===== config.mk =====
export PLATFORM = asap7
export DESIGN_NAME = dot_stream_mac
export DESIGN_NICKNAME = d
export VERILOG_FILES = /design/src/rtl/dot_stream_mac.sv
export SDC_FILE = /design/constraint.sdc
export NUM_CORES = 1
export LEC_CHECK = 0
export ABC_AREA = 1
export BUFFER_PORTS_ARGS = -buffer_cell BUFx2_ASAP7_75t_R
export CAP_MARGIN = 20
export CORE_MARGIN = 2
export CORE_UTILIZATION = 55
export CORNER = WC
export CTS_CLUSTER_DIAMETER = 5
export DETAILED_ROUTE_END_ITERATION = 16
export GPL_ROUTABILITY_DRIVEN = 0
export MAX_ROUTING_LAYER = M5
export PLACE_DENSITY = 0.75
export REMOVE_ABC_BUFFERS = 1
export SYNTH_ARGS = -nofsm -noshare
export SYNTH_HDL_FRONTEND = slang
export SYNTH_SLANG_ARGS = --single-unit

===== constraint.sdc =====
# times in ps, capacitances in fF
create_clock -name clk -period 2770 [get_ports clk]
set_input_delay 415.5 -clock clk [delete_from_list [all_inputs] [get_ports clk]]
set_output_delay 415.5 -clock clk [all_outputs]
set_load 1 [all_outputs]

===== src/rtl/dot_stream_mac.sv =====
// Streaming signed dot-product MAC.
// Accepts one (a, b) pair per accept and sums N products using one multiplier.
// Each result is presented over a valid/ready output handshake.
// The result is the low WIDTH bits of the exact sum; out_ovf flags when the
// exact sum does not fit in signed WIDTH.
//
// state  | meaning
// -------+----------------------------------------------------------
// ACCUM  | accepting element pairs, building the partial sum
// RESULT | holding a finished result until downstream takes it
module dot_stream_mac #(
  parameter int WIDTH = 8,
  parameter int N     = 4
) (
  input  logic             clk,
  input  logic             rst_n,
  input  logic             flush,
  input  logic             in_valid,
  output logic             in_ready,
  input  logic [WIDTH-1:0] in_a,
  input  logic [WIDTH-1:0] in_b,
  output logic             out_valid,
  input  logic             out_ready,
  output logic [WIDTH-1:0] out_data,
  output logic             out_ovf
);

  localparam int CW = (N > 1) ? $clog2(N) : 1;
  // Wide enough that N full products can never overflow the partial sum.
  localparam int AW = 2*WIDTH + $clog2(N) + 1;
  localparam logic [CW-1:0] LAST = CW'(N - 1);

  typedef enum logic {
    ACCUM  = 1'b0,
    RESULT = 1'b1
  } state_t;

  state_t state, state_next;

  logic [CW-1:0]           count;
  logic signed [AW-1:0]    acc;
  logic signed [AW-1:0]    sum;
  logic signed [2*WIDTH-1:0] a_ext;
  logic signed [2*WIDTH-1:0] b_ext;
  logic signed [2*WIDTH-1:0] prod;
  logic                    accept;
  logic                    sum_ovf;

  // Flush wins over a same-cycle accept, so the pair it coincides with is dropped.
  assign accept = in_valid && (state == ACCUM) && !flush;

  assign a_ext = {{WIDTH{in_a[WIDTH-1]}}, in_a};
  assign b_ext = {{WIDTH{in_b[WIDTH-1]}}, in_b};
  assign prod  = a_ext * b_ext;
  assign sum   = acc + {{(AW-2*WIDTH){prod[2*WIDTH-1]}}, prod};

  // The sum fits in signed WIDTH only when every bit from WIDTH-1 upward matches the sign.
  assign sum_ovf = !((&sum[AW-1:WIDTH-1]) || !(|sum[AW-1:WIDTH-1]));

  // State register.
  always_ff @(posedge clk or negedge rst_n) begin
    if (!rst_n) state <= ACCUM;
    else        state <= state_next;
  end

  // Next-state and handshake outputs.
  always_comb begin
    state_next = state;
    in_ready   = 1'b0;
    out_valid  = 1'b0;
    case (state)
      ACCUM: begin
        in_ready = 1'b1;
        if (accept && (count == LAST)) state_next = RESULT;
      end
      RESULT: begin
        out_valid = 1'b1;
        if (out_ready) state_next = ACCUM;
      end
      default: state_next = ACCUM;
    endcase
    if (flush) state_next = ACCUM;
  end

  // Partial sum, element count, and the held result.
  always_ff @(posedge clk or negedge rst_n) begin
    if (!rst_n) begin
      count    <= '0;
      acc      <= '0;
      out_data <= '0;
      out_ovf  <= 1'b0;
    end else if (flush) begin
      count <= '0;
      acc   <= '0;
    end else if (accept) begin
      if (count == LAST) begin
        out_data <= sum[WIDTH-1:0];
        out_ovf  <= sum_ovf;
        count    <= '0;
        acc      <= '0;
      end else begin
        count <= count + 1'b1;
        acc   <= sum;
      end
    end
  end

endmodule


==> metrics.md, run 1 <==
| Metric | Value |
|---|---|
| Core Util, Final | `59.59%` |
| Switching share of total power | `47.59%` |
| Most common cell in the netlist | `INVx1` |
| Static leakage | `703.4 nW` |
| Post-synthesis async set-or-reset flop share | `100.0%` |
| Most common cell on crit path | `INVx1` |
| PD cells | `2194 nW/um2` |
| Hold buffers post-CTS | `0` |
| Worst-case clock buffer depth | `2` |
| Family with the most delay on the worst path | `adder cells` |
| M3 Usage GRT | `12.93%` |
| Largest stage delay, worst path | `112 ps` |
| I/O Buffers | `31` |
| Die X | `15.53 um` |
| Gate power share | `85.7%` |
| Fin cells | `750` |
| FP Rows | `42` |
| Worst rel slew slack | `33.66%` |
| Flops & latches, synth | `31` |
| Placed Cells | `742` |
| Total gr overflow | `0` |
| CTS tree | `built` |
| Switching Power | `0.00008077 W` |
| Critical path fanouts, max | `9` |
| Sequential area share after synthesis | `16.08%` |
| Tmin final | `1589 ps` |
| Clock Sinks | `31` |
| Yosys cell types | `37` |
| Total Routing Usage GR | `7.874%` |
| Post-DP HPWL | `994.4 um` |
| # H-tree levels | `2` |
| Drt pass-1 iters | `3` |
| Routed vias | `4688` |
| First-pass GRT wire length | `2061 um` |
| TNS Setup | `0 ps` |
| M4 track demand over resource | `1.344%` |
| Kind of critical path | `in -> reg` |
| Unrepaired setup endpoints after global routing | `no` |
| Outcome | `finished clean` |
| Final Max Slew Viols | `0` |
| Largest cells by area after synthesis | `DFFASRHQNx1 16%, FAx1 14%, XOR2x2 11%, INVx1 7.8%, AND2x2 5.9%` |
| WP data required | `2819 ps` |
| Final instance area | `77.36 um2` |
| Core ar. | `129.8 um2` |
| Later-pin clock latency in the skew report | `79 ps` |
| Post-route ant nets | `0` |
| Area leader, netlist | `DFFASRHQNx1` |
| Final Cycle Share | `57.35%` |
| Die area | `241.1 um2` |
| Post-synth top flop | `DFFASRHQNx1` |
| Share of cells above drive strength 1 | `28.23%` |
| Worst path slowest cell | `FAx1` |
| Crit. End Element | `register` |
| Mapped Cells | `623` |
| Clock-pin slew on the worst setup and hold paths | `31 ps` |
| Maxcap violations | `0` |
| Crit start category | `primary input` |
| Internal Power | `0.00008827 W` |
| Max frequency | `0.6295 GHz` |
| FF+latch area | `11.75 um2` |
| Number of global-route vias before repair | `4728` |
| Mapped Area | `73.08 um2` |
| Initial Utilization | `56.29%` |
| Global Route M2 Usage | `13.75%` |
| Synth top area share | `16.08%` |
| Worst-Margin Slew | `212.3 ps` |
| Final clock skew | `4.645 ps` |
| Avg Cell Area, Syn | `0.1173 um2` |
| Antenna cells | `0` |
| Commonest cells in the netlist | `131 x INVx1, 50 x XOR2x2, 49 x AND2x2, 49 x FAx1, 46 x NAND2x1` |
| Post_cts resized | `0` |
| Top Ports | `32` |
| Multi-input gate area | `52.46 um2` |
| DP Area | `76.40 um2` |
| Worst Path Arrival | `1638 ps` |
| Die Y | `15.53 um` |
| Synth-to-Final Area Change | `5.866%` |
| Cts bufs inserted | `5` |
| Buffer and inverter count on the worst path | `9` |
| Final Net Count | `735` |
| WL per Instance | `1.501 um` |
| CTS root buf | `BUFx4` |
| Filler cells | `680` |
| DR vias/cell | `6.251` |
| Final hold violation count | `0` |
| Clock Power Share | `5.0%` |
| DR iter-0 viols | `150` |
| Drt drc | `0` |
| Worst hold path class | `reg -> reg` |
| Highest ir drop seen on vdd | `774.2 uV` |
| # Post-CTS Setup Buffers | `0` |
| Sequential power share | `9.3%` |
| WL final | `1126 um` |
| Final setup fails | `0` |
| Largest net degree at the start of global routing | `32` |
| Most Crowded Layer GR | `M2` |
| YS warnings | `1` |
==> power groups by stage <==
stage               registers (W)  clock network [W]  logic [W]
floorplan               0.0000156                  0   0.000133
detailed placement      0.0000159                  0   0.000146
CTS                     0.0000158         0.00000858   0.000146
global route            0.0000160         0.00000895   0.000154
finish                  0.0000158         0.00000857   0.000145
global placement        0.0000159                  0   0.000144
==> cell families after synthesis <==
family	share of synthesized area [%]
compound gates	19.69
xor+xnor	13.19
fa+ha+maj	15.12
buf+inv	12.07
flops	16.08
other cells	0.05986
simple gates	23.78
==> cells in the final DEF (no fill, tap or decap), types with 4 or more instances in the layout <==
cell type	netlist	final
MAJx2	8	8
OAI21x1	33	33
INVx2	4	4
INVx1	131	131
AO21x1	29	29
AO22x1	15	15
NAND2x2	5	5
AND3x1	12	12
NAND2x1	46	46
FAx1	49	49
BUFx4	0	5
AOI21x1	32	32
NOR2x1	43	43
DFFASRHQNx1	31	31
OAI22x1	5	5
OA21x2	12	12
NAND3x1	7	7
XNOR2x2	9	9
TIEHIx1	1	31
XOR2x2	50	50
BUFx2	17	31
AND2x2	49	49
NOR3x1	5	5
OR2x2	6	6
==> registers in the layout, summed over array words and instances, names as in the netlist <==
register / flops
acc: 19
count: 2
state: 1
out_data: 8
out_ovf: 1
==> worst paths after layout <==
kind	startpoint	to	slack (ps)	cells past startpoint
setup / recovery	in_b[3]	out_ovf	1181	32
hold / removal	acc[16]	acc[16]	86	1
setup reg to reg	acc[0]	out_ovf	1825	26
hold reg to reg	acc[16]	acc[16]	86	1
max in group asynchronous	rst_n	acc[0]	2349	1
min in group asynchronous	rst_n	acc[13]	371	1
==> area by class of cell <==
| class | instances | share of cell area (%) |
|---|---|---|
| multi-input combinational | 428 | 67.81 |
| clock buffer | 7 | 1.150 |
| timing repair buffer | 31 | 2.921 |
| inverter | 137 | 7.916 |
| tie | 31 | 1.753 |
| clock inverter | 1 | 0.09423 |
| tap | 84 | 3.166 |
| sequential | 31 | 15.19 |
==> metal layers <==
layer | routed length, um | up-vias
M4 | 83 | 18
M7 | 0 | -
M5 | 20 | 0
M6 | 0 | 0
M1 | - | 1854
M2 | 429 | 2639
M3 | 594 | 177
==> stage by stage <==
stage	hold WS (ps)	total power, W	setup slack, ps
after floorplan	79.99	0.0001491	1215
after global placement	84.46	0.0001599	1114
after detailed placement	85.26	0.0001618	1093
after CTS	85.29	0.0001703	1176
after global routing	88.73	0.0001789	1112
final	85.74	0.0001697	1181
==> worst reg2reg max path, delay by kind of cell (launching register included) <==
kind / cells / stage delay, ps
buffers and inverters: 7 / 168
adders and majority gates: 6 / 277
AOI/OAI and AO/OA: 6 / 186
and+or+nand+nor: 7 / 182
DFF: 1 / 105
No activity file was read; power rests on OpenSTA's default activity.
==> run 2, diff against run 1 <==
==> constraint.sdc (replaced) <==
# times in ps, capacitances in fF
create_clock -name clk -period 1620 [get_ports clk]
set_input_delay 243 -clock clk [delete_from_list [all_inputs] [get_ports clk]]
set_output_delay 243 -clock clk [all_outputs]
set_load 1 [all_outputs]
==> metrics.md, run 2 (same netlist as run 1, synthesis figures left out) <==
| Metric | Value |
|---|---|
| Core ar. | `129.8 um2` |
| Die X | `15.53 um` |
| Later-pin clock latency in the skew report | `79 ps` |
| Maxcap violations | `0` |
| Critical path fanouts, max | `9` |
| Top Ports | `32` |
| Routed vias | `4740` |
| I/O Buffers | `31` |
| Unrepaired setup endpoints after global routing | `no` |
| Initial Utilization | `56.29%` |
| Most frequent cells in the layout | `131 x INVx1, 50 x XOR2x2, 49 x AND2x2, 49 x FAx1, 46 x NAND2x1` |
| Worst Path Arrival | `1466 ps` |
| DR iter-0 viols | `153` |
| Tmin final | `1418 ps` |
| Final hold violation count | `0` |
| Largest regs | `acc x19, out_data x8, count x2` |
| Clock Sinks | `31` |
| Hold buffers post-CTS | `0` |
| M3 Usage GRT | `12.98%` |
| Total power | `0.0002895 W` |
| Outcome | `finished clean` |
| M4 track demand over resource | `1.328%` |
| Drt pass-1 iters | `3` |
| Post-route ant nets | `0` |
| Commonest non-fill, non-tap cell in the layout | `INVx1` |
| WL per Instance | `1.501 um` |
| First-pass GRT wire length | `2030 um` |
| Final clock skew | `4.768 ps` |
| Worst hold path class | `reg -> reg` |
| Die area | `241.1 um2` |
| Number of global-route vias before repair | `4660` |
| Family with the most delay on the worst path | `adder cells` |
| Largest stage delay, worst path | `114 ps` |
| Largest net degree at the start of global routing | `32` |
| Highest ir drop seen on vdd | `1345 uV` |
| Worst-Margin Slew | `211.9 ps` |
| Drt drc | `0` |
| Final setup fails | `0` |
| Total Routing Usage GR | `7.785%` |
| Cts bufs inserted | `5` |
| Total gr overflow | `0` |
| Buffer and inverter count on the worst path | `9` |
| Kind of critical path | `in -> reg` |
| Final Net Count | `735` |
| DR vias/cell | `6.320` |
| Post-DP HPWL | `999.1 um` |
| Most Crowded Layer GR | `M2` |
| TNS Setup | `0 ps` |
| Top reg by flops | `acc` |
| # H-tree levels | `2` |
| Antenna cells | `0` |
| PD cells | `3742 nW/um2` |
| Synth-to-Final Area Change | `5.866%` |
| Global Route M2 Usage | `13.38%` |
| WL final | `1126 um` |
| Final Max Slew Viols | `0` |
| Crit. End Element | `register` |
| Final Cycle Share | `87.51%` |
| Static leakage | `703.4 nW` |
| CTS tree | `built` |
| Most common cell on crit path | `INVx1` |
| Max frequency | `0.7054 GHz` |
| Worst-case clock buffer depth | `2` |
| Clock-pin slew on the worst setup and hold paths | `30 ps` |
| Post_cts resized | `0` |
| Worst path slowest cell | `FAx1` |
| Die Y | `15.53 um` |
| Share of cells above drive strength 1 | `28.23%` |
| Max reg flops | `19` |
| # Post-CTS Setup Buffers | `0` |
| FP Rows | `42` |
| CTS root buf | `BUFx4` |
| Worst rel slew slack | `33.78%` |
| Crit start category | `primary input` |
| WP data required | `1669 ps` |
-- run 2: cell counts in the layout (fill, tap and decap cells not counted) --
Identical to the previous run, type by type.
-- run 2: final cells by class --
| class | instances | area [um2] |
|---|---|---|
| clock inverters | 1 | 0.07290 |
| multi-input cells | 428 | 52.46 |
| flip-flops and latches | 31 | 11.75 |
| repair buffers | 31 | 2.260 |
| tie cells | 31 | 1.356 |
| clock buffers | 7 | 0.8894 |
| well taps | 84 | 2.449 |
| fillers | 717 | 52.46 |
| inverters | 137 | 6.124 |
-- run 2: final timing paths --
path	from	endpoint	slack (ps)	cells after the start
min in group asynchronous	rst_n	acc[14]	199	1
hold reg to reg	acc[16]	acc[16]	85	1
max in group asynchronous	rst_n	acc[1]	1372	1
hold / removal	acc[16]	acc[16]	85	1
setup / recovery	in_b[3]	out_ovf	202	32
setup reg to reg	acc[0]	out_ovf	678	26
-- run 2: report_power, final --
| part | leakage, nW | internal [W] | total (W) | switching (W) |
|---|---|---|---|---|
| clock | 16.9 | 0.00000818 | 0.0000146 | 0.00000635 |
| sequential | 64.7 | 0.0000231 | 0.0000269 | 0.00000374 |
| combinational | 622 | 0.000120 | 0.000248 | 0.000128 |
-- run 2: routing by layer --
| layer | routed length (um) | share of wire [%] |
|---|---|---|
| M2 | 421 | 37 |
| M3 | 595 | 53 |
| M4 | 88 | 7.8 |
| M5 | 20 | 1.8 |
| M6 | 0 | 0 |
| M7 | 0 | 0 |
-- run 2: worst reg2reg max path, stage delays in order (launching register included) --
cell	delay, ps
DFFASRHQNx1	105
NOR2x1	34
FAx1	36
INVx1	27
FAx1	33
INVx1	28
FAx1	61
OA21x2	54
OAI22x1	21
FAx1	55
MAJx2	53
MAJx2	39
INVx1	16
AOI21x1	23
INVx1	22
AOI21x1	24
INVx1	19
AO21x1	45
INVx1	41
NAND2x1	27
AND2x2	36
INVx1	14
OR2x2	28
NOR2x1	17
NAND2x1	19
NOR2x1	19
OAI21x1	18
-- run 2: through the flow --
stage                     hold WS (ps)  instance area (um2)  instances  util (%)  setup slack, ps
after floorplan                  79.99                71.69        627         -            237.8
after global placement           84.46                76.40        742     58.85            136.2
after detailed placement         84.82                76.40        742     58.85            111.9
after CTS                        84.72                77.36        750     59.59            194.8
after global routing             87.73                77.36        750     59.59            135.5
final                            85.05                77.36        750     59.59            202.4
